## src/rtl/pipe_free_multicycle_control_pkg.sv

```systemverilog
// Shared definitions for the multicycle control block: control-bit indices,
// opcode/func constants, FSM state encoding and instruction classes.
// Optional feature macro: MC_HALT_DETECT_EN (opcode 6'b111111 becomes HALT).
package pipe_free_multicycle_control_pkg;

    // Width of the decoded control vector (the decode table is 18 bits wide)
    localparam int CTRL_W = 18;

    // Control-bit positions inside the decoded vector
    localparam int REG_WRITE    = 0;
    localparam int SHIFT_SRC    = 1;
    localparam int REG_DST      = 2;
    localparam int MEM_READ     = 3;
    localparam int MEM_WRITE    = 4;
    localparam int BRANCH_EQ    = 5;
    localparam int BRANCH_NE    = 6;
    localparam int ALU_UNSIGNED = 7;
    localparam int ZERO_EXT     = 8;
    localparam int ALU_SRC_IMM  = 9;
    localparam int ALU_OP0      = 10;
    localparam int ALU_OP1      = 11;
    localparam int ALU_OP2      = 12;
    localparam int MEM_TO_REG   = 13;
    localparam int LINK         = 14;
    localparam int JUMP_REG     = 15;
    localparam int JUMP_IMM     = 16;
    localparam int JUMP_OR_B    = 17;

    // Opcodes (instr[31:26])
    localparam logic [5:0] OP_RTYPE = 6'h00;
    localparam logic [5:0] OP_J     = 6'h02;
    localparam logic [5:0] OP_JAL   = 6'h03;
    localparam logic [5:0] OP_BEQ   = 6'h04;
    localparam logic [5:0] OP_BNE   = 6'h05;
    localparam logic [5:0] OP_ADDI  = 6'h08;
    localparam logic [5:0] OP_ADDIU = 6'h09;
    localparam logic [5:0] OP_SLTI  = 6'h0A;
    localparam logic [5:0] OP_SLTIU = 6'h0B;
    localparam logic [5:0] OP_ANDI  = 6'h0C;
    localparam logic [5:0] OP_ORI   = 6'h0D;
    localparam logic [5:0] OP_XORI  = 6'h0E;
    localparam logic [5:0] OP_LUI   = 6'h0F;
    localparam logic [5:0] OP_LW    = 6'h23;
    localparam logic [5:0] OP_SW    = 6'h2B;
    localparam logic [5:0] OP_HALT  = 6'h3F;

    // Function fields for R-type (instr[5:0])
    localparam logic [5:0] FN_SLL   = 6'h00;
    localparam logic [5:0] FN_SRL   = 6'h02;
    localparam logic [5:0] FN_SRA   = 6'h03;
    localparam logic [5:0] FN_JR    = 6'h08;
    localparam logic [5:0] FN_JALR  = 6'h09;
    localparam logic [5:0] FN_ADD   = 6'h20;
    localparam logic [5:0] FN_ADDU  = 6'h21;
    localparam logic [5:0] FN_SUB   = 6'h22;
    localparam logic [5:0] FN_SUBU  = 6'h23;
    localparam logic [5:0] FN_AND   = 6'h24;
    localparam logic [5:0] FN_OR    = 6'h25;
    localparam logic [5:0] FN_XOR   = 6'h26;
    localparam logic [5:0] FN_NOR   = 6'h27;
    localparam logic [5:0] FN_SLT   = 6'h2A;
    localparam logic [5:0] FN_SLTU  = 6'h2B;

    typedef logic [CTRL_W-1:0] ctrl_vec_t;

    typedef enum logic [2:0] {
        ST_FETCH  = 3'd0,
        ST_DECODE = 3'd1,
        ST_EXEC   = 3'd2,
        ST_MEM    = 3'd3,
        ST_WB     = 3'd4,
        ST_HALT   = 3'd5
    } state_e;

    typedef enum logic [2:0] {
        CLS_ALU     = 3'd0,
        CLS_LOAD    = 3'd1,
        CLS_STORE   = 3'd2,
        CLS_BRANCH  = 3'd3,
        CLS_ILLEGAL = 3'd4,
        CLS_HALT    = 3'd5
    } instr_class_e;

    // One-hot control bit at position idx
    function automatic ctrl_vec_t cb(input int idx);
        return ctrl_vec_t'(1) << idx;
    endfunction

    // Place a 3-bit ALU operation code into the ALU_OP field
    function automatic ctrl_vec_t alu_op(input logic [2:0] op);
        return ctrl_vec_t'(op) << ALU_OP0;
    endfunction

    // Expose the latched vector only in EXEC/MEM/WB; register write is held
    // back until WB and memory strobes are confined to MEM.
    function automatic ctrl_vec_t gate_control(input state_e st, input ctrl_vec_t v);
        ctrl_vec_t g;
        g = v;
        case (st)
            ST_EXEC, ST_MEM, ST_WB: begin
                if (st != ST_WB) begin
                    g[REG_WRITE] = 1'b0;
                end
                if (st != ST_MEM) begin
                    g[MEM_READ]  = 1'b0;
                    g[MEM_WRITE] = 1'b0;
                end
            end
            default: g = '0;
        endcase
        return g;
    endfunction

endpackage

```

## src/rtl/pipe_free_multicycle_control_instr_class_decode.sv

```systemverilog
// Combinational decode of {opcode, func} into the 18-bit control vector and
// the instruction class that steers the multicycle FSM.
// Optional feature macro: MC_HALT_DETECT_EN (opcode 6'b111111 decodes as HALT).
module instr_class_decode
    import pipe_free_multicycle_control_pkg::*;
#(
    parameter int OP_SIZE   = 6,
    parameter int FUNC_SIZE = 6
) (
    input  logic [OP_SIZE-1:0]   i_opcode,
    input  logic [FUNC_SIZE-1:0] i_func,
    output ctrl_vec_t            o_vec,
    output instr_class_e         o_class
);

    // Common encodings shared by several table rows
    localparam ctrl_vec_t R_ALU = cb(REG_WRITE) | cb(REG_DST) | alu_op(3'b111);
    localparam ctrl_vec_t I_ALU = cb(REG_WRITE) | cb(ALU_SRC_IMM);
    localparam ctrl_vec_t MEM_ADDR = cb(ALU_SRC_IMM) | alu_op(3'b001);

    logic [5:0] op6;
    logic [5:0] fn6;

    assign op6 = 6'(i_opcode);
    assign fn6 = 6'(i_func);

    // Decode table; anything not listed is an illegal instruction
    always_comb begin
        o_vec   = '0;
        o_class = CLS_ILLEGAL;
        case (op6)
            OP_RTYPE: begin
                case (fn6)
                    FN_ADD, FN_SUB, FN_AND, FN_OR, FN_XOR, FN_NOR, FN_SLT: begin
                        o_vec   = R_ALU;
                        o_class = CLS_ALU;
                    end
                    FN_ADDU, FN_SUBU, FN_SLTU: begin
                        o_vec   = R_ALU | cb(ALU_UNSIGNED);
                        o_class = CLS_ALU;
                    end
                    FN_SLL, FN_SRL, FN_SRA: begin
                        o_vec   = R_ALU | cb(SHIFT_SRC);
                        o_class = CLS_ALU;
                    end
                    FN_JR: begin
                        o_vec   = cb(JUMP_REG) | cb(JUMP_OR_B);
                        o_class = CLS_BRANCH;
                    end
                    FN_JALR: begin
                        // Link-writing jump needs the WB cycle
                        o_vec   = cb(REG_WRITE) | cb(REG_DST) | cb(LINK)
                                | cb(JUMP_REG) | cb(JUMP_OR_B);
                        o_class = CLS_ALU;
                    end
                    default: ;
                endcase
            end
            OP_J: begin
                o_vec   = cb(JUMP_IMM) | cb(JUMP_OR_B);
                o_class = CLS_BRANCH;
            end
            OP_JAL: begin
                o_vec   = cb(REG_WRITE) | cb(LINK) | cb(JUMP_IMM) | cb(JUMP_OR_B);
                o_class = CLS_ALU;
            end
            OP_BEQ: begin
                o_vec   = cb(BRANCH_EQ) | alu_op(3'b010) | cb(JUMP_OR_B);
                o_class = CLS_BRANCH;
            end
            OP_BNE: begin
                o_vec   = cb(BRANCH_NE) | alu_op(3'b010) | cb(JUMP_OR_B);
                o_class = CLS_BRANCH;
            end
            OP_ADDI: begin
                o_vec   = I_ALU | alu_op(3'b001);
                o_class = CLS_ALU;
            end
            OP_ADDIU: begin
                o_vec   = I_ALU | alu_op(3'b001) | cb(ALU_UNSIGNED);
                o_class = CLS_ALU;
            end
            OP_SLTI: begin
                o_vec   = I_ALU | alu_op(3'b011);
                o_class = CLS_ALU;
            end
            OP_SLTIU: begin
                o_vec   = I_ALU | alu_op(3'b011) | cb(ALU_UNSIGNED);
                o_class = CLS_ALU;
            end
            OP_ANDI: begin
                o_vec   = I_ALU | alu_op(3'b100) | cb(ZERO_EXT);
                o_class = CLS_ALU;
            end
            OP_ORI: begin
                o_vec   = I_ALU | alu_op(3'b101) | cb(ZERO_EXT);
                o_class = CLS_ALU;
            end
            OP_XORI: begin
                o_vec   = I_ALU | alu_op(3'b110) | cb(ZERO_EXT);
                o_class = CLS_ALU;
            end
            OP_LUI: begin
                // ALU op 000 passes the zero-extended immediate shifted up
                o_vec   = I_ALU | alu_op(3'b000) | cb(ZERO_EXT);
                o_class = CLS_ALU;
            end
            OP_LW: begin
                o_vec   = MEM_ADDR | cb(REG_WRITE) | cb(MEM_READ) | cb(MEM_TO_REG);
                o_class = CLS_LOAD;
            end
            OP_SW: begin
                o_vec   = MEM_ADDR | cb(MEM_WRITE);
                o_class = CLS_STORE;
            end
`ifdef MC_HALT_DETECT_EN
            OP_HALT: begin
                o_vec   = '0;
                o_class = CLS_HALT;
            end
`endif
            default: ;
        endcase
    end

endmodule

```

## src/rtl/pipe_free_multicycle_control.sv

```systemverilog
// Multicycle control FSM: fetch handshake, one-cycle decode into a latched
// control vector, class-dependent EXEC/MEM/WB sequencing, retire strobes and
// a wrapping retired-instruction counter.
// Optional feature macro: MC_HALT_DETECT_EN (opcode 6'b111111 retires into HALT).
module pipe_free_multicycle_control
    import pipe_free_multicycle_control_pkg::*;
#(
    parameter int CONTROL_SIZE = 18,
    parameter int OP_SIZE      = 6,
    parameter int FUNC_SIZE    = 6,
    parameter int COUNT_W      = 32
) (
    input  logic                    i_clk,
    input  logic                    i_rst_n,
    input  logic                    i_enable,
    input  logic [31:0]             i_instr,
    input  logic                    i_instr_valid,
    output logic                    o_instr_ready,
    input  logic                    i_mem_ready,
    output logic [CONTROL_SIZE-1:0] o_control,
    output logic [2:0]              o_state,
    output logic                    o_ir_write,
    output logic                    o_pc_write,
    output logic                    o_illegal,
    output logic                    o_busy,
    output logic [COUNT_W-1:0]      o_instr_count
);

    state_e                  state_q, state_d;
    logic [OP_SIZE-1:0]      op_q, op_d;
    logic [FUNC_SIZE-1:0]    func_q, func_d;
    ctrl_vec_t               vec_q, vec_d;
    instr_class_e            cls_q, cls_d;
    logic [CONTROL_SIZE-1:0] control_q, control_d;
    logic                    busy_q, busy_d;
    logic [COUNT_W-1:0]      count_q, count_d;

    ctrl_vec_t               dec_vec;
    instr_class_e            dec_class;
    logic                    handshake;
    logic                    retire;
    logic                    illegal;
    logic                    unused_instr_bits;

    // Only opcode and func are kept; register fields belong to the datapath
    assign unused_instr_bits = ^i_instr[31-OP_SIZE:FUNC_SIZE];

    instr_class_decode #(
        .OP_SIZE   (OP_SIZE),
        .FUNC_SIZE (FUNC_SIZE)
    ) u_decode (
        .i_opcode (op_q),
        .i_func   (func_q),
        .o_vec    (dec_vec),
        .o_class  (dec_class)
    );

    assign handshake = (state_q == ST_FETCH) & i_enable & i_instr_valid;

    // Next-state, retire and counter logic
    always_comb begin
        state_d = state_q;
        op_d    = op_q;
        func_d  = func_q;
        vec_d   = vec_q;
        cls_d   = cls_q;
        retire  = 1'b0;
        illegal = 1'b0;
        case (state_q)
            ST_FETCH: begin
                if (handshake) begin
                    op_d    = i_instr[31 -: OP_SIZE];
                    func_d  = i_instr[FUNC_SIZE-1:0];
                    state_d = ST_DECODE;
                end
            end
            ST_DECODE: begin
                cls_d = dec_class;
                case (dec_class)
                    CLS_ILLEGAL: begin
                        illegal = 1'b1;
                        retire  = 1'b1;
                        vec_d   = '0;
                        state_d = ST_FETCH;
                    end
`ifdef MC_HALT_DETECT_EN
                    CLS_HALT: begin
                        retire  = 1'b1;
                        vec_d   = '0;
                        state_d = ST_HALT;
                    end
`else
                    CLS_HALT: begin
                        // The decoder never reports HALT in this build
                        illegal = 1'b1;
                        retire  = 1'b1;
                        vec_d   = '0;
                        state_d = ST_FETCH;
                    end
`endif
                    default: begin
                        vec_d   = dec_vec;
                        state_d = ST_EXEC;
                    end
                endcase
            end
            ST_EXEC: begin
                case (cls_q)
                    CLS_LOAD, CLS_STORE: state_d = ST_MEM;
                    CLS_BRANCH: begin
                        retire  = 1'b1;
                        state_d = ST_FETCH;
                    end
                    default: state_d = ST_WB;
                endcase
            end
            ST_MEM: begin
                // Wait indefinitely for the data memory
                if (i_mem_ready) begin
                    if (cls_q == CLS_STORE) begin
                        retire  = 1'b1;
                        state_d = ST_FETCH;
                    end else begin
                        state_d = ST_WB;
                    end
                end
            end
            ST_WB: begin
                retire  = 1'b1;
                state_d = ST_FETCH;
            end
            ST_HALT: state_d = ST_HALT;
            default: state_d = ST_FETCH;
        endcase

        count_d = count_q + COUNT_W'(retire & ~illegal);

        // Registered outputs are computed from the state being entered
        control_d = '0;
        control_d[CTRL_W-1:0] = gate_control(state_d, vec_d);
        busy_d = (state_d != ST_FETCH) && (state_d != ST_HALT);
    end

    // FSM and output registers, cleared asynchronously by reset
    always_ff @(posedge i_clk or negedge i_rst_n) begin
        if (!i_rst_n) begin
            state_q   <= ST_FETCH;
            op_q      <= '0;
            func_q    <= '0;
            vec_q     <= '0;
            cls_q     <= CLS_ILLEGAL;
            control_q <= '0;
            busy_q    <= 1'b0;
            count_q   <= '0;
        end else begin
            state_q   <= state_d;
            op_q      <= op_d;
            func_q    <= func_d;
            vec_q     <= vec_d;
            cls_q     <= cls_d;
            control_q <= control_d;
            busy_q    <= busy_d;
            count_q   <= count_d;
        end
    end

    // Same-cycle strobes are held low while reset is asserted
    assign o_instr_ready = i_rst_n & (state_q == ST_FETCH) & i_enable;
    assign o_ir_write    = i_rst_n & handshake;
    assign o_pc_write    = i_rst_n & retire;
    assign o_illegal     = i_rst_n & illegal;

    assign o_state       = state_q;
    assign o_control     = control_q;
    assign o_busy        = busy_q;
    assign o_instr_count = count_q;

endmodule

```

## config.mk

```make
export PLATFORM = asap7
export DESIGN_NAME = pipe_free_multicycle_control
export DESIGN_NICKNAME = d
export VERILOG_FILES = /design/src/rtl/pipe_free_multicycle_control_pkg.sv /design/src/rtl/pipe_free_multicycle_control_instr_class_decode.sv /design/src/rtl/pipe_free_multicycle_control.sv
export SDC_FILE = /design/constraint.sdc
export NUM_CORES = 1
export LEC_CHECK = 0
export BUFFER_PORTS_ARGS = -buffer_cell BUFx2_ASAP7_75t_R
export CAP_MARGIN = 20
export CORE_ASPECT_RATIO = 0.7
export CORE_MARGIN = 0.5
export CORE_UTILIZATION = 60
export CORNER = BC
export CTS_BUF_LIST = BUFx16f_ASAP7_75t_R
export DETAILED_ROUTE_END_ITERATION = 8
export PLACE_DENSITY = 0.86
export SLEW_MARGIN = 15
export SYNTH_ARGS = -nofsm -noshare
export SYNTH_HDL_FRONTEND = slang
export SYNTH_SLANG_ARGS = --single-unit
```

## constraint.sdc

```tcl
# times in ps, capacitances in fF
create_clock -name i_clk -period 690 [get_ports i_clk]
set_clock_uncertainty 15 [all_clocks]
set_input_delay 103.5 -clock i_clk [delete_from_list [all_inputs] [get_ports i_clk]]
set_output_delay 103.5 -clock i_clk [all_outputs]
set_load 2 [all_outputs]
```

---- After elaboration in Yosys (flattened, before gate mapping) ----
Cells that the tools add are included.
storage, ports and cells
  register bits ........................... 87
cells by class
  add/subtract/negate cells ............... 1
  equality and inequality tests ........... 44
  multiplexer cells ....................... 24
  bitwise operators ....................... 9
  reductions and logical operators ........ 15
operator list
  kind                                           number
  case mux 18 bit (15 select lines)              1
  case mux 18 bit (5 select lines)               1
  == test 6 bit, second input constant           12
  == test 6 x 4 -> 1 bit, second input constant  10
  two-way mux 18 bit                             2
  adder 32 bit                                   1
  AND 1 x 32 -> 32 bit                           1
  inverter 1 -> 32 bit                           1
  case mux 3 bit (5 select lines)                2
  == test 6 x 2 -> 1 bit, second input constant  4
  == test 3 x 2 -> 1 bit, second input constant  6
  == test 3 bit, second input constant           5
  OR reduction 14 bit                            1
  two-way mux 13 bit                             1
  == test 6 x 3 -> 1 bit, second input constant  2
  zero test 6 bit                                2
  case mux 3 bit (2 select lines)                2
  OR reduction 3 bit                             4
  two-way mux 3 bit                              3
  OR reduction 9 bit                             1
  two-way mux 2 bit                              4
  AND 1 bit                                      7
  two-way mux 1 bit                              7
  OR reduction 7 bit                             1
  9 further kinds                                12

---- Depth between registers and ports, before layout ----
Gate-level depths: netlist of the first run.
  depth after elaboration ................. 11
  mapped depth ............................ 8
  mapped depth without buffers ............ 6

---- By module ----
From an unflattened synthesis of the first run, not the netlist that was laid out.
second synthesis, totals
  cells, all modules ...................... 450
  area, all modules ....................... 66.106 um^2
by module, submodules not included
  module                        times used  cells an instance  area each (um^2)
  pipe_free_multicycle_control  1           374                58.816
  instr_class_decode            1           76                 7.290

---- Worst setup path before layout of the first run ----
No wires, ideal clock.
  path kind ............................... reg2out
  start ................................... register state_q[2], in the netlist o_state[2]
  end ..................................... output o_pc_write
  arrival ................................. 192.4 ps
  data required time ...................... 571.5 ps
  slack ................................... 379.1 ps
  cell stages (with the launch flop) ...... 8
  path buffers ............................ 2
  cell sequence ........................... DFFASRHQNx1 BUFx2 INVx1 OR3x1 BUFx2 AOI21x1 AND3x1 OA21x2
on the way
  word-level cells in the longest chain between the ends .. 3
  elaborated cells between the ends (all ways) .. 6
ends and longest elaborated chain
  what                                   line                                 source
  from (decl)                            pipe_free_multicycle_control.sv:29   state_e state_q, state_d;
  from (signal assigned)                 pipe_free_multicycle_control.sv:156  state_q <= state_d;
  == test 3 bit (tied with other cells)  pipe_free_multicycle_control.sv:69   case (state_q)
  case mux 1 bit (4 select lines) (*)    pipe_free_multicycle_control.sv:69
  AND 1 bit (*)                          pipe_free_multicycle_control.sv:170  assign o_pc_write = i_rst_n & retire;
  to (decl)                              pipe_free_multicycle_control.sv:23   output logic o_pc_write,
Mark *: on every way between the ends. The rest lies on a longest branch, timed or not.

---- Worst setup path in the final report of the first run ----
Same ends and word-level chain as after synthesis.

==> impl_results.html, run 1 <==
<table>
<tr><th>Metric</th><th>Value</th></tr>
<tr><th colspan="2">Power</th></tr>
<tr><td>Power per standard cell area</td><td>between 10000 and 15000 nW/um2</td></tr>
<tr><td>Total power of the final layout</td><td>0.8334 mW</td></tr>
<tr><td>Power spent charging and discharging nets</td><td>0.3186 mW</td></tr>
<tr><td>Net switching fraction of the power</td><td>between 30% and 40%</td></tr>
<tr><td>Maximum VDD drop</td><td>2.996 mV</td></tr>
<tr><td>Relative contribution of the clock network to total power</td><td>24.3%</td></tr>
<tr><td>Cell-internal power</td><td>0.5147 mW</td></tr>
<tr><td>Leakage</td><td>just under 40 nW</td></tr>
<tr><td>Part of the power in combinational logic</td><td>39.3%</td></tr>
<tr><td>Power share of the sequential group</td><td>36.4%</td></tr>
<tr><th colspan="2">Floorplan</th></tr>
<tr><td>Area of the core region</td><td>102.6 um2</td></tr>
<tr><td>Starting density of the core</td><td>61.93%</td></tr>
<tr><td>Top-level port count</td><td>95</td></tr>
<tr><td>Number of core rows</td><td>31</td></tr>
<tr><td>Floorplan die area</td><td>127.8 um2</td></tr>
<tr><td>Die outline width</td><td>13.30 um</td></tr>
<tr><td>Chip height</td><td>between 9 and 10 um</td></tr>
<tr><th colspan="2">Cells and area</th></tr>
<tr><td>Storage cell area</td><td>32.98 um2</td></tr>
<tr><td>Area occupied by multi-input gates</td><td>about 26 um2</td></tr>
<tr><td>Fill cell total of the finished layout</td><td>just over 500</td></tr>
<tr><td>Layout area overhead</td><td>20.61%</td></tr>
<tr><td>NumNets Final</td><td>between 600 and 700</td></tr>
<tr><td>Most frequent cells in the layout</td><td>87 x DFFASRHQNx1_ASAP7_75t_R, 87 x TIEHIx1_ASAP7_75t_R, 74 x INVx1_ASAP7_75t_R, 74 x BUFx2_ASAP7_75t_R, 27 x XNOR2x2_ASAP7_75t_R</td></tr>
<tr><td>Number of antenna repair diodes</td><td>0</td></tr>
<tr><td>Fraction of final layout cells sized beyond drive strength 1</td><td>31.79%</td></tr>
<tr><th colspan="2">Global route</th></tr>
<tr><td>All-layer global routing usage</td><td>about an eighth</td></tr>
<tr><td>Number of global-route vias before repair</td><td>approximately 4.0k</td></tr>
<tr><td>Pin count of the biggest net entering global routing</td><td>59</td></tr>
<tr><td>Global-route wire length before repair</td><td>1886 um</td></tr>
<tr><td>Gr ovfl total</td><td>0</td></tr>
<tr><th colspan="2">Clock tree</th></tr>
<tr><td>CTS Hold Bufs</td><td>0</td></tr>
<tr><td># H-tree levels</td><td>3</td></tr>
<tr><td>Clock tree buffer depth</td><td>2</td></tr>
<tr><td>Clk Tree Root Cell</td><td>BUFx16f_ASAP7_75t_R</td></tr>
<tr><td>Post-CTS setup-driven buffer insertion count</td><td>0</td></tr>
<tr><td>Clock Sinks</td><td>87</td></tr>
<tr><td>Total CTS buffers</td><td>9</td></tr>
<tr><td>Clock insertion delay at the later pin of the skew report</td><td>38 ps</td></tr>
<tr><td>Register clock-pin slew on the reported worst setup and hold paths</td><td>9 ps</td></tr>
<tr><td>TritonCTS clock tree</td><td>built</td></tr>
<tr><td>Post-CTS Resized</td><td>0</td></tr>
<tr><th colspan="2">Routing</th></tr>
<tr><td>Wire length per cell</td><td>~1.8 um</td></tr>
<tr><td>Via count</td><td>between 4k and 5k</td></tr>
<tr><td>Initial DRT Pass Iterations</td><td>4</td></tr>
<tr><td>Detailed-route wire length</td><td>1172 um</td></tr>
<tr><td>Final antenna-violating net count</td><td>0</td></tr>
<tr><td>DR DRC count</td><td>0</td></tr>
<tr><td>Via density per instance</td><td>6.952</td></tr>
<tr><td>DRC marker count from the first detailed-route iteration</td><td>123</td></tr>
<tr><th colspan="2">Yosys</th></tr>
<tr><td>Post-synthesis cell type count</td><td>33</td></tr>
<tr><td>Synth Area per Inst</td><td>0.1502 um2</td></tr>
<tr><td>Yosys warning count</td><td>1</td></tr>
<tr><td>Gate Count Post-Synth</td><td>423</td></tr>
<tr><td>Sequential-to-total area share from yosys stat</td><td>51.90%</td></tr>
<tr><td>Post-synthesis instance area</td><td>around 64 um2</td></tr>
<tr><td>Register bit count reported by yosys</td><td>87</td></tr>
<tr><th colspan="2">STA</th></tr>
<tr><td>Fmax</td><td>2367 MHz</td></tr>
<tr><td>Time the final worst path needs with I/O delays and setup</td><td>422.5 ps</td></tr>
<tr><td>Slew Limit Headroom</td><td>46.86%</td></tr>
<tr><td>Final Hold Vio Count</td><td>0</td></tr>
<tr><td>Final setup violating endpoints</td><td>0</td></tr>
<tr><td>Setup repair after global routing missed its margin</td><td>no</td></tr>
<tr><td>Sum Neg Setup Slack</td><td>0 ps</td></tr>
<tr><td>Worst slew pin tran</td><td>~170 ps</td></tr>
<tr><td>Final Max Tran Viols</td><td>0</td></tr>
<tr><td>Period Utilization, post-route</td><td>61.24%</td></tr>
<tr><th colspan="2">Placed design</th></tr>
<tr><td>Detailed Place HPWL</td><td>850.1 um</td></tr>
<tr><td>Placer congestion estimate</td><td>0.5705</td></tr>
<tr><td>Total of buffers placed on input and output ports</td><td>74</td></tr>
<tr><th colspan="2">Critical path</th></tr>
<tr><td>CP Class</td><td>reg2out</td></tr>
<tr><td>CP startpoint kind</td><td>register</td></tr>
<tr><td>Worst Path Required</td><td>between 500 and 600 ps</td></tr>
<tr><td>Arrival time at the worst endpoint</td><td>304 ps</td></tr>
<tr><td>Worst setup EP type</td><td>primary output</td></tr>
<tr><td>Setup slack of the worst register-to-register path</td><td>roughly 390 ps</td></tr>
<tr><td>Max FO, Critical Path</td><td>25</td></tr>
<tr><th colspan="2">Min path</th></tr>
<tr><td>Tightest Hold Check Type</td><td>reg2reg</td></tr>
<tr><th colspan="2">Run</th></tr>
<tr><td>Max-capacitance violation count</td><td>0</td></tr>
<tr><th colspan="2">Run status</th></tr>
<tr><td>Status</td><td>finished clean</td></tr>
</table>
sequential cells by signal, summed over array words and instances, names as in the netlist:
signal         count
func_q             6
op_q               6
o_state            3
o_control         18
o_instr_count     32
cls_q              3
vec_q             18
o_busy             1
stage by stage:
step                      util (%)  hold WS [ps]  area [um2]  setup slack [ps]  cells
after global routing         74.69         23.13       76.63             257.0    644
after CTS                    74.69         21.81       76.63             269.2    644
final                        74.69         21.96       76.63             267.5    644
after detailed placement     71.39         21.11       73.25             310.6    628
after floorplan                  -         19.99       67.30             379.1    509
after global placement       71.39         21.12       73.25             315.6    628
worst paths after layout:
check	from	end	cells after the start
min reg2reg	vec_q[5]	vec_q[5]	1
min	vec_q[5]	vec_q[5]	1
max	o_state[2]	o_pc_write	6
max reg2reg	o_state[0]	o_instr_count[13]	6
min in group asynchronous	i_rst_n	op_q[3]	1
max in group asynchronous	i_rst_n	o_control[16]	2
critical path: stages (launching register included):
cell	delay, ps
DFFASRHQNx1_ASAP7_75t_R	57
INVx1_ASAP7_75t_R	20
OR3x1_ASAP7_75t_R	78
AOI21x1_ASAP7_75t_R	44
AND3x1_ASAP7_75t_R	26
OA21x2_ASAP7_75t_R	17
BUFx2_ASAP7_75t_R	15
layout make-up:
| class | count | share of cell area, % |
|---|---|---|
| tap | 62 | 2.359 |
| tie | 87 | 4.966 |
| clock inverter | 7 | 0.6469 |
| timing repair buffer | 75 | 7.154 |
| inverter | 76 | 4.395 |
| multi-input combinational | 241 | 33.68 |
| sequential | 87 | 43.04 |
| clock buffer | 9 | 3.767 |
logic make-up after synthesis:
logic type             count (synthesis)  synth area share, %
buffers and inverters                 94                7.412
AO/OA/AOI/OAI                         71                11.79
flip-flops                            87                51.90
other                                  1              0.06884
AND/OR/NAND/NOR                      138                20.65
XOR/XNOR                              32                8.169
power by group through the flow:
stage,registers [mW],logic [mW],clock network [mW]
floorplan,0.275,0.299,0
global placement,0.302,0.318,0
detailed placement,0.304,0.324,0
CTS,0.302,0.326,0.204
global route,0.306,0.342,0.210
finish,0.303,0.328,0.203
cells in the mapped netlist:
cell type                number  area share [%]
OAI21x1_ASAP7_75t_R           8             1.5
INVx2_ASAP7_75t_R             1           0.092
AND5x1_ASAP7_75t_R            6             1.1
AOI21x1_ASAP7_75t_R           5            0.92
OA211x2_ASAP7_75t_R           4            0.73
AOI22x1_ASAP7_75t_R           4            0.92
DFFASRHQNx1_ASAP7_75t_R      87              52
NAND2x1_ASAP7_75t_R           7            0.96
XOR2x2_ASAP7_75t_R            1            0.25
OR4x2_ASAP7_75t_R             5            0.92
AOI211x1_ASAP7_75t_R          1            0.28
BUFx2_ASAP7_75t_R            16             1.8
XNOR2x1_ASAP7_75t_R           4             1.1
AO32x1_ASAP7_75t_R            3            0.55
INVx3_ASAP7_75t_R             1            0.11
TIEHIx1_ASAP7_75t_R           1           0.069
INVx1_ASAP7_75t_R            74             5.1
AO21x1_ASAP7_75t_R           26             3.6
OR3x4_ASAP7_75t_R             3            0.62
OR4x1_ASAP7_75t_R            14             2.2
OA33x2_ASAP7_75t_R            1            0.23
NOR2x1_ASAP7_75t_R           22             3.0
OA21x2_ASAP7_75t_R           18             2.9
OA22x2_ASAP7_75t_R            1            0.23
AND4x1_ASAP7_75t_R            6            0.96
OR2x2_ASAP7_75t_R             6            0.83
OR5x1_ASAP7_75t_R            10             1.8
BUFx3_ASAP7_75t_R             2            0.28
OR3x2_ASAP7_75t_R             1            0.16
AND3x1_ASAP7_75t_R            8             1.1
AND2x2_ASAP7_75t_R           25             3.4
XNOR2x2_ASAP7_75t_R          27             6.8
OR3x1_ASAP7_75t_R            25             3.4
routing by layer:
layer / wire length, um / up-vias / global-route usage [%]
M7: 0 / - / 0
M6: 1 / 0 / 0
M5: 40 / 3 / 3.329
M4: 150 / 63 / 3.706
M3: 569 / 397 / 23.07
M2: 409 / 2397 / 27.52
M1: - / 1617 / -
(Power assumes the default switching activity.)
==> run 2, diff against run 1 <==
--- a/config.mk
+++ b/config.mk
@@ -9,11 +9,11 @@
 export CAP_MARGIN = 20
 export CORE_ASPECT_RATIO = 0.7
 export CORE_MARGIN = 0.5
-export CORE_UTILIZATION = 60
+export CORE_UTILIZATION = 56
 export CORNER = BC
 export CTS_BUF_LIST = BUFx16f_ASAP7_75t_R
 export DETAILED_ROUTE_END_ITERATION = 8
-export PLACE_DENSITY = 0.86
+export PLACE_DENSITY = 0.82
 export SLEW_MARGIN = 15
 export SYNTH_ARGS = -nofsm -noshare
 export SYNTH_HDL_FRONTEND = slang
==> constraint.sdc (replaced) <==
# times in ps, capacitances in fF
create_clock -name i_clk -period 390 [get_ports i_clk]
set_clock_uncertainty 15 [all_clocks]
set_input_delay 58.5 -clock i_clk [delete_from_list [all_inputs] [get_ports i_clk]]
set_output_delay 58.5 -clock i_clk [all_outputs]
set_load 2 [all_outputs]
==> run 2 against run 1 <==
Register-to-register slack got worse by 300 ps. Flip-flop and latch count unchanged. Sequential share of layout area down 0.18 points. Core utilization is 4.5 points lower. Clock power is 77% higher. Worst hold slack worse by 11 ps. Global-route usage is 0.89 points lower. Sequential power increased by 74%. Worst setup slack worse by 220 ps. Via count shrank 1.8%. Critical endpoint unchanged. Largest cell class unchanged.
==> impl_results.html, run 2 (same netlist as run 1, synthesis figures left out) <==
<table>
<tr><th>Metric</th><th>Value</th></tr>
<tr><th colspan="2">Critical path</th></tr>
<tr><td>Endpoint of the lowest-slack register-to-register path</td><td>o_instr_count[13]</td></tr>
<tr><td>Launching point of the worst reg2reg path</td><td>o_state[0]</td></tr>
<tr><td>Worst setup EP type</td><td>primary output</td></tr>
<tr><td>Max FO, Critical Path</td><td>14</td></tr>
<tr><td>CP Class</td><td>reg2out</td></tr>
<tr><td>Worst R2R Path Depth</td><td>6</td></tr>
<tr><td>CP startpoint kind</td><td>register</td></tr>
<tr><td>Worst Path Required</td><td>roughly 320 ps</td></tr>
<tr><td>Arrival time at the worst endpoint</td><td>265 ps</td></tr>
<tr><td>Setup slack of the worst register-to-register path</td><td>90 ps</td></tr>
<tr><th colspan="2">Global route</th></tr>
<tr><td>Layer with the highest usage after global routing</td><td>M2</td></tr>
<tr><td>M3 track demand over resource in global routing</td><td>20.05%</td></tr>
<tr><td>Global-route wire length before repair</td><td>1898 um</td></tr>
<tr><td>Pin count of the biggest net entering global routing</td><td>41</td></tr>
<tr><td>Gr ovfl total</td><td>0</td></tr>
<tr><td>Global-route track usage on M4</td><td>3.626%</td></tr>
<tr><td>Number of global-route vias before repair</td><td>approximately 4.0k</td></tr>
<tr><td>All-layer global routing usage</td><td>10.78%</td></tr>
<tr><td>M2 Use GR</td><td>between 20% and 30%</td></tr>
<tr><th colspan="2">Run status</th></tr>
<tr><td>Status</td><td>finished clean</td></tr>
<tr><th colspan="2">STA</th></tr>
<tr><td>Period Utilization, post-route</td><td>approximately 87%</td></tr>
<tr><td>Setup slack after layout</td><td>about 51 ps</td></tr>
<tr><td>Slew Limit Headroom</td><td>51.79%</td></tr>
<tr><td>Time the final worst path needs with I/O delays and setup</td><td>338.9 ps</td></tr>
<tr><td>Fmax</td><td>slightly below 3000 MHz</td></tr>
<tr><td>Sum Neg Setup Slack</td><td>0 ps</td></tr>
<tr><td>Final Max Tran Viols</td><td>0</td></tr>
<tr><td>Final setup violating endpoints</td><td>0</td></tr>
<tr><td>Worst slew pin tran</td><td>154.3 ps</td></tr>
<tr><td>Final Hold Vio Count</td><td>0</td></tr>
<tr><td>Setup repair after global routing missed its margin</td><td>no</td></tr>
<tr><th colspan="2">Routing</th></tr>
<tr><td>Wire length per cell</td><td>around 1.8 um</td></tr>
<tr><td>DRC marker count from the first detailed-route iteration</td><td>171</td></tr>
<tr><td>M4 routed WL</td><td>~150 um</td></tr>
<tr><td>Via count</td><td>roughly 4.4k</td></tr>
<tr><td>Via density per instance</td><td>roughly 6.8</td></tr>
<tr><td>Final antenna-violating net count</td><td>0</td></tr>
<tr><td>Detailed-route wire length</td><td>1152 um</td></tr>
<tr><td>WL M2</td><td>435 um</td></tr>
<tr><td>Initial DRT Pass Iterations</td><td>4</td></tr>
<tr><td>DR DRC count</td><td>0</td></tr>
<tr><td>M3 Wirelength</td><td>538 um</td></tr>
<tr><th colspan="2">Power</th></tr>
<tr><td>Net switching fraction of the power</td><td>38.15%</td></tr>
<tr><td>Power per standard cell area</td><td>roughly 19000 nW/um2</td></tr>
<tr><td>Maximum VDD drop</td><td>6.686 mV</td></tr>
<tr><td>Power share of the sequential group</td><td>35.8%</td></tr>
<tr><td>Power spent charging and discharging nets</td><td>0.5619 mW</td></tr>
<tr><td>Cell-internal power</td><td>0.9109 mW</td></tr>
<tr><td>Relative contribution of the clock network to total power</td><td>24.4%</td></tr>
<tr><td>Leakage</td><td>a little under 40 nW</td></tr>
<tr><td>Part of the power in combinational logic</td><td>39.8%</td></tr>
<tr><td>Total power of the final layout</td><td>between 1 and 1.5 mW</td></tr>
<tr><th colspan="2">Floorplan</th></tr>
<tr><td>Floorplan die area</td><td>between 100 and 150 um2</td></tr>
<tr><td>Die outline width</td><td>around 14 um</td></tr>
<tr><td>Number of core rows</td><td>32</td></tr>
<tr><td>Chip height</td><td>9.912 um</td></tr>
<tr><td>Starting density of the core</td><td>57.95%</td></tr>
<tr><td>Top-level port count</td><td>95</td></tr>
<tr><td>Area of the core region</td><td>109.6 um2</td></tr>
<tr><th colspan="2">Cells and area</th></tr>
<tr><td>Most frequent cells in the layout</td><td>87 x DFFASRHQNx1_ASAP7_75t_R, 87 x TIEHIx1_ASAP7_75t_R, 75 x INVx1_ASAP7_75t_R</td></tr>
<tr><td>Fraction of final layout cells sized beyond drive strength 1</td><td>31.97%</td></tr>
<tr><td>Max FFs per register</td><td>32</td></tr>
<tr><td>NumNets Final</td><td>between 600 and 700</td></tr>
<tr><td>Layout area overhead</td><td>21.11%</td></tr>
<tr><td>Number of antenna repair diodes</td><td>0</td></tr>
<tr><td>Fill cell total of the finished layout</td><td>a little under 600</td></tr>
<tr><th colspan="2">Run</th></tr>
<tr><td>Max-capacitance violation count</td><td>0</td></tr>
<tr><th colspan="2">Clock tree</th></tr>
<tr><td>Post-CTS setup-driven buffer insertion count</td><td>0</td></tr>
<tr><td>Total CTS buffers</td><td>9</td></tr>
<tr><td>CTS Hold Bufs</td><td>0</td></tr>
<tr><td>Register clock-pin slew on the reported worst setup and hold paths</td><td>10 ps</td></tr>
<tr><td># H-tree levels</td><td>3</td></tr>
<tr><td>TritonCTS clock tree</td><td>built</td></tr>
<tr><td>Clk Tree Root Cell</td><td>BUFx16f_ASAP7_75t_R</td></tr>
<tr><td>Post-CTS Resized</td><td>0</td></tr>
<tr><td>Clock insertion delay at the later pin of the skew report</td><td>39 ps</td></tr>
<tr><td>Clock Sinks</td><td>87</td></tr>
<tr><td>Clock tree buffer depth</td><td>2</td></tr>
<tr><th colspan="2">Placed design</th></tr>
<tr><td>Detailed Place HPWL</td><td>861.8 um</td></tr>
<tr><td>Pre-CTS worst setup slack</td><td>94.47 ps</td></tr>
<tr><td>Placer congestion estimate</td><td>around 0.56</td></tr>
<tr><td>Total of buffers placed on input and output ports</td><td>74</td></tr>
<tr><th colspan="2">Min path</th></tr>
<tr><td>Tightest Hold Check Type</td><td>in2async</td></tr>
</table>
## run 2: cell count changes in the layout (fill, tap and decap cells not counted)
cell / delta
BUFx3_ASAP7_75t_R: +3
INVx1_ASAP7_75t_R: +1
INVx2_ASAP7_75t_R: -2
INVx3_ASAP7_75t_R: +1
## run 2: final cells by class
cell class / count / area (um2) / area share [%]
clock buffer: 9 / 2.887 / 3.751
inverter: 76 / 3.368 / 4.377
multi-input combinational: 241 / 25.81 / 33.54
tap: 64 / 1.866 / 2.425
sequential: 87 / 32.98 / 42.86
tie: 87 / 3.805 / 4.945
clock inverter: 7 / 0.4957 / 0.6442
timing repair buffer: 78 / 5.745 / 7.465
## run 2: power groups by stage
stage / sequential (mW) / clock, mW / combinational [mW]
2_1_floorplan: 0.487 / 0 / 0.529
3_5_place_dp: 0.530 / 0 / 0.584
4_1_cts: 0.526 / 0.362 / 0.585
3_3_place_gp: 0.527 / 0 / 0.574
5_1_grt: 0.534 / 0.370 / 0.611
6_report: 0.527 / 0.359 / 0.586
## run 2: worst max-delay path by stage
stage / from / endpoint / slack [ps] / depth (start not counted)
after floorplan: o_state[2] / o_pc_write / 124 / 7
after global placement: op_q[2] / o_pc_write / 96 / 6
after detailed placement: op_q[2] / o_pc_write / 94 / 6
after CTS: op_q[2] / o_pc_write / 53 / 6
after global routing: op_q[2] / o_pc_write / 43 / 6
final: op_q[2] / o_pc_write / 51 / 6
## run 2: worst max-delay path: stages (launching register included)
cell and delay (ps):
DFFASRHQNx1_ASAP7_75t_R 73, AND4x1_ASAP7_75t_R 38, AND3x1_ASAP7_75t_R 36, AOI21x1_ASAP7_75t_R 23, AND3x1_ASAP7_75t_R 21, OA21x2_ASAP7_75t_R 18, BUFx2_ASAP7_75t_R 15
## run 2: layer usage
metal  up-vias  part of all wire [%]
M7           -                     0
M6           0                     0
M5           0                   2.7
M4          52                    13
M3         355                    47
M2        2364                    38
M1        1624                     -
## run 2: stage by stage
stage	hold WS [ps]	cells	utilization [%]	instance area, um2
after floorplan	17.71	509	-	67.30
after global placement	21.23	633	67.10	73.57
after detailed placement	21.19	633	67.10	73.57
after CTS	11.55	649	70.19	76.95
after global routing	11.21	649	70.19	76.95
final	11.13	649	70.19	76.95
==> run 3, diff against run 2 <==
--- a/config.mk
+++ b/config.mk
@@ -7,14 +7,16 @@
 export LEC_CHECK = 0
 export BUFFER_PORTS_ARGS = -buffer_cell BUFx2_ASAP7_75t_R
 export CAP_MARGIN = 20
+export CELL_PAD_IN_SITES_DETAIL_PLACEMENT = 0
+export CELL_PAD_IN_SITES_GLOBAL_PLACEMENT = 1
 export CORE_ASPECT_RATIO = 0.7
 export CORE_MARGIN = 0.5
-export CORE_UTILIZATION = 56
+export CORE_UTILIZATION = 45
 export CORNER = BC
 export CTS_BUF_LIST = BUFx16f_ASAP7_75t_R
 export DETAILED_ROUTE_END_ITERATION = 8
-export PLACE_DENSITY = 0.82
-export SLEW_MARGIN = 15
+export PLACE_DENSITY_LB_ADDON = 0.1
+export SLEW_MARGIN = 10
 export SYNTH_ARGS = -nofsm -noshare
 export SYNTH_HDL_FRONTEND = slang
 export SYNTH_SLANG_ARGS = --single-unit
==> constraint.sdc (replaced) <==
# times in ps, capacitances in fF
create_clock -name i_clk -period 366 [get_ports i_clk]
set_clock_uncertainty 15 [all_clocks]
set_input_delay 54.9 -clock i_clk [delete_from_list [all_inputs] [get_ports i_clk]]
set_output_delay 54.9 -clock i_clk [all_outputs]
set_load 2 [all_outputs]
==> run 3 against run 2 <==
Worst hold slack worse by 2.1 ps. Wire length up 2.8%. Register-to-register slack worse by 16 ps. Final cell count up 1.8%. Core utilization down 13 points. Largest power group unchanged. Sequential share of layout area down 0.65 points. First-iteration DRC count down 16%.
==> impl_results.html, run 3 (same netlist as run 1, synthesis figures left out) <==
<table>
<tr><th>Metric</th><th>Value</th></tr>
<tr><th colspan="2">Floorplan</th></tr>
<tr><td>Die outline width</td><td>~15 um</td></tr>
<tr><td>Floorplan die area</td><td>166.3 um2</td></tr>
<tr><td>Number of core rows</td><td>36</td></tr>
<tr><td>Starting density of the core</td><td>46.20%</td></tr>
<tr><td>Top-level port count</td><td>95</td></tr>
<tr><td>Chip height</td><td>about 11 um</td></tr>
<tr><td>Area of the core region</td><td>137.5 um2</td></tr>
<tr><th colspan="2">Placed design</th></tr>
<tr><td>Placer congestion estimate</td><td>between 0.5 and 0.6</td></tr>
<tr><td>Cell Count Post-Placement</td><td>645</td></tr>
<tr><td>Detailed Place HPWL</td><td>856.2 um</td></tr>
<tr><td>Pre-CTS worst setup slack</td><td>about 77 ps</td></tr>
<tr><td>Total of buffers placed on input and output ports</td><td>74</td></tr>
<tr><th colspan="2">Cells and area</th></tr>
<tr><td>Fraction of final layout cells sized beyond drive strength 1</td><td>between 30% and 40%</td></tr>
<tr><td>Number of antenna repair diodes</td><td>0</td></tr>
<tr><td>Most frequent cells in the layout</td><td>87 x DFFASRHQNx1_ASAP7_75t_R, 87 x TIEHIx1_ASAP7_75t_R, 74 x INVx1_ASAP7_75t_R, 74 x BUFx2_ASAP7_75t_R, 27 x XNOR2x2_ASAP7_75t_R</td></tr>
<tr><td>Fill cell total of the finished layout</td><td>759</td></tr>
<tr><td>Final standard cell utilization of the core</td><td>56.82%</td></tr>
<tr><td>Storage cell area</td><td>32.98 um2</td></tr>
<tr><td>Max FFs per register</td><td>32</td></tr>
<tr><td>NumNets Final</td><td>621</td></tr>
<tr><td>Area occupied by multi-input gates</td><td>25.81 um2</td></tr>
<tr><td>Non-filler cells, final</td><td>around 660</td></tr>
<tr><td>Layout area overhead</td><td>22.97%</td></tr>
<tr><th colspan="2">Power</th></tr>
<tr><td>Net switching fraction of the power</td><td>38.50%</td></tr>
<tr><td>Part of the power in combinational logic</td><td>40.6%</td></tr>
<tr><td>Leakage</td><td>between 30 and 40 nW</td></tr>
<tr><td>Maximum VDD drop</td><td>6.686 mV</td></tr>
<tr><td>Power share of the sequential group</td><td>between 30% and 40%</td></tr>
<tr><td>Total power of the final layout</td><td>1.595 mW</td></tr>
<tr><td>Power spent charging and discharging nets</td><td>0.6140 mW</td></tr>
<tr><td>Power per standard cell area</td><td>20410 nW/um2</td></tr>
<tr><td>Relative contribution of the clock network to total power</td><td>roughly a quarter</td></tr>
<tr><td>Cell-internal power</td><td>about 0.98 mW</td></tr>
<tr><th colspan="2">Clock tree</th></tr>
<tr><td>Total CTS buffers</td><td>9</td></tr>
<tr><td>Clk Tree Root Cell</td><td>BUFx16f_ASAP7_75t_R</td></tr>
<tr><td>Post-CTS setup-driven buffer insertion count</td><td>0</td></tr>
<tr><td>Post-CTS Resized</td><td>0</td></tr>
<tr><td>Clock tree buffer depth</td><td>2</td></tr>
<tr><td># H-tree levels</td><td>3</td></tr>
<tr><td>TritonCTS clock tree</td><td>built</td></tr>
<tr><td>Register clock-pin slew on the reported worst setup and hold paths</td><td>around 11 ps</td></tr>
<tr><td>Clock insertion delay at the later pin of the skew report</td><td>39 ps</td></tr>
<tr><td>Clock Sinks</td><td>between 80 and 90</td></tr>
<tr><td>CTS Hold Bufs</td><td>0</td></tr>
<tr><th colspan="2">Global route</th></tr>
<tr><td>Number of global-route vias before repair</td><td>3973</td></tr>
<tr><td>Global-route wire length before repair</td><td>~1900 um</td></tr>
<tr><td>Pin count of the biggest net entering global routing</td><td>45</td></tr>
<tr><td>Gr ovfl total</td><td>0</td></tr>
<tr><td>All-layer global routing usage</td><td>8.992%</td></tr>
<tr><th colspan="2">STA</th></tr>
<tr><td>Final Hold Vio Count</td><td>0</td></tr>
<tr><td>Final setup violating endpoints</td><td>0</td></tr>
<tr><td>Setup slack after layout</td><td>roughly 44 ps</td></tr>
<tr><td>Final Max Tran Viols</td><td>0</td></tr>
<tr><td>Slew Limit Headroom</td><td>65.91%</td></tr>
<tr><td>Sum Neg Setup Slack</td><td>0 ps</td></tr>
<tr><td>Fmax</td><td>3101 MHz</td></tr>
<tr><td>Worst slew pin tran</td><td>109.1 ps</td></tr>
<tr><td>Period Utilization, post-route</td><td>88.10%</td></tr>
<tr><td>Setup repair after global routing missed its margin</td><td>no</td></tr>
<tr><td>Time the final worst path needs with I/O delays and setup</td><td>322.5 ps</td></tr>
<tr><th colspan="2">Critical path</th></tr>
<tr><td>Arrival time at the worst endpoint</td><td>between 200 and 300 ps</td></tr>
<tr><td>Standard cell with the maximum stage delay on the critical path</td><td>DFFASRHQNx1_ASAP7_75t_R</td></tr>
<tr><td>Largest stage delay on the critical path</td><td>39 ps</td></tr>
<tr><td>Worst Path Required</td><td>296 ps</td></tr>
<tr><td>CP Class</td><td>reg2out</td></tr>
<tr><td>Critical path, cell by cell</td><td>BUFx3 &gt; AND4x1 &gt; AND3x1 &gt; AOI21x1 &gt; AND3x1 &gt; OA21x2 &gt; BUFx2</td></tr>
<tr><td>Worst setup EP type</td><td>primary output</td></tr>
<tr><td>Setup slack of the worst register-to-register path</td><td>74 ps</td></tr>
<tr><td>Max FO, Critical Path</td><td>14</td></tr>
<tr><td>Most common cell type on the critical path</td><td>AND3x1_ASAP7_75t_R</td></tr>
<tr><td>CP startpoint kind</td><td>register</td></tr>
<tr><th colspan="2">Routing</th></tr>
<tr><td>Via density per instance</td><td>~6.6</td></tr>
<tr><td>Final antenna-violating net count</td><td>0</td></tr>
<tr><td>Wire length per cell</td><td>1.791 um</td></tr>
<tr><td>DR DRC count</td><td>0</td></tr>
<tr><td>Via count</td><td>4358</td></tr>
<tr><td>Detailed-route wire length</td><td>between 1000 and 1500 um</td></tr>
<tr><td>DRC marker count from the first detailed-route iteration</td><td>143</td></tr>
<tr><td>Initial DRT Pass Iterations</td><td>3</td></tr>
<tr><th colspan="2">Run</th></tr>
<tr><td>Max-capacitance violation count</td><td>0</td></tr>
<tr><th colspan="2">Min path</th></tr>
<tr><td>Tightest Hold Check Type</td><td>in2async</td></tr>
<tr><th colspan="2">Run status</th></tr>
<tr><td>Status</td><td>finished clean</td></tr>
</table>
-- run 3: metal layers --
layer  GRT usage, %  wire length, um  vias to the layer above
M1                -                -                     1631
M2            24.29              536                     2454
M3            15.61              523                      225
M4            2.758               95                       48
M5            2.230               29                        0
M6                0                0                        0
M7                0                0                        -
-- run 3: worst paths after layout --
| kind | endpoint | start | cells after the start |
|---|---|---|---|
| setup / recovery | o_pc_write | op_q[2] | 7 |
| min in group i_clk | func_q[3] | i_instr[3] | 2 |
| hold reg to reg | vec_q[6] | vec_q[6] | 1 |
| setup reg to reg | o_instr_count[9] | o_state[0] | 7 |
| hold / removal | func_q[4] | i_rst_n | 1 |
| max in group asynchronous | cls_q[2] | i_rst_n | 2 |
-- run 3: per-stage QoR --
stage / hold slack, ps / area (um2)
global route: 10.21 / 78.13
finish: 9.060 / 78.13
floorplan: 14.11 / 67.30
global placement: 21.29 / 74.15
detailed placement: 21.42 / 74.15
CTS: 8.942 / 78.13
-- run 3: cell type report --
class | instances | area share (%)
clock buffer | 9 | 3.695
clock inverter | 7 | 1.400
inverter | 76 | 4.311
multi-input combinational | 241 | 33.03
sequential | 87 | 42.21
tap | 72 | 2.687
tie | 87 | 4.870
timing repair buffer | 82 | 7.800
-- run 3: power groups by stage --
stage          Clock [mW]  Combinational [mW]  Sequential (mW)
2_1_floorplan           0               0.564            0.519
3_3_place_gp            0               0.642            0.548
5_1_grt             0.418               0.679            0.551
3_5_place_dp            0               0.646            0.549
6_report            0.403               0.648            0.544
4_1_cts             0.407               0.649            0.544
-- run 3: critical path, delay by kind of cell, from the launching register on --
kind	cells	cell delay [ps]
AOI/OAI and AO/OA	2	43
buffers and inverters	2	39
DFF	1	39
and+or+nand+nor	3	90
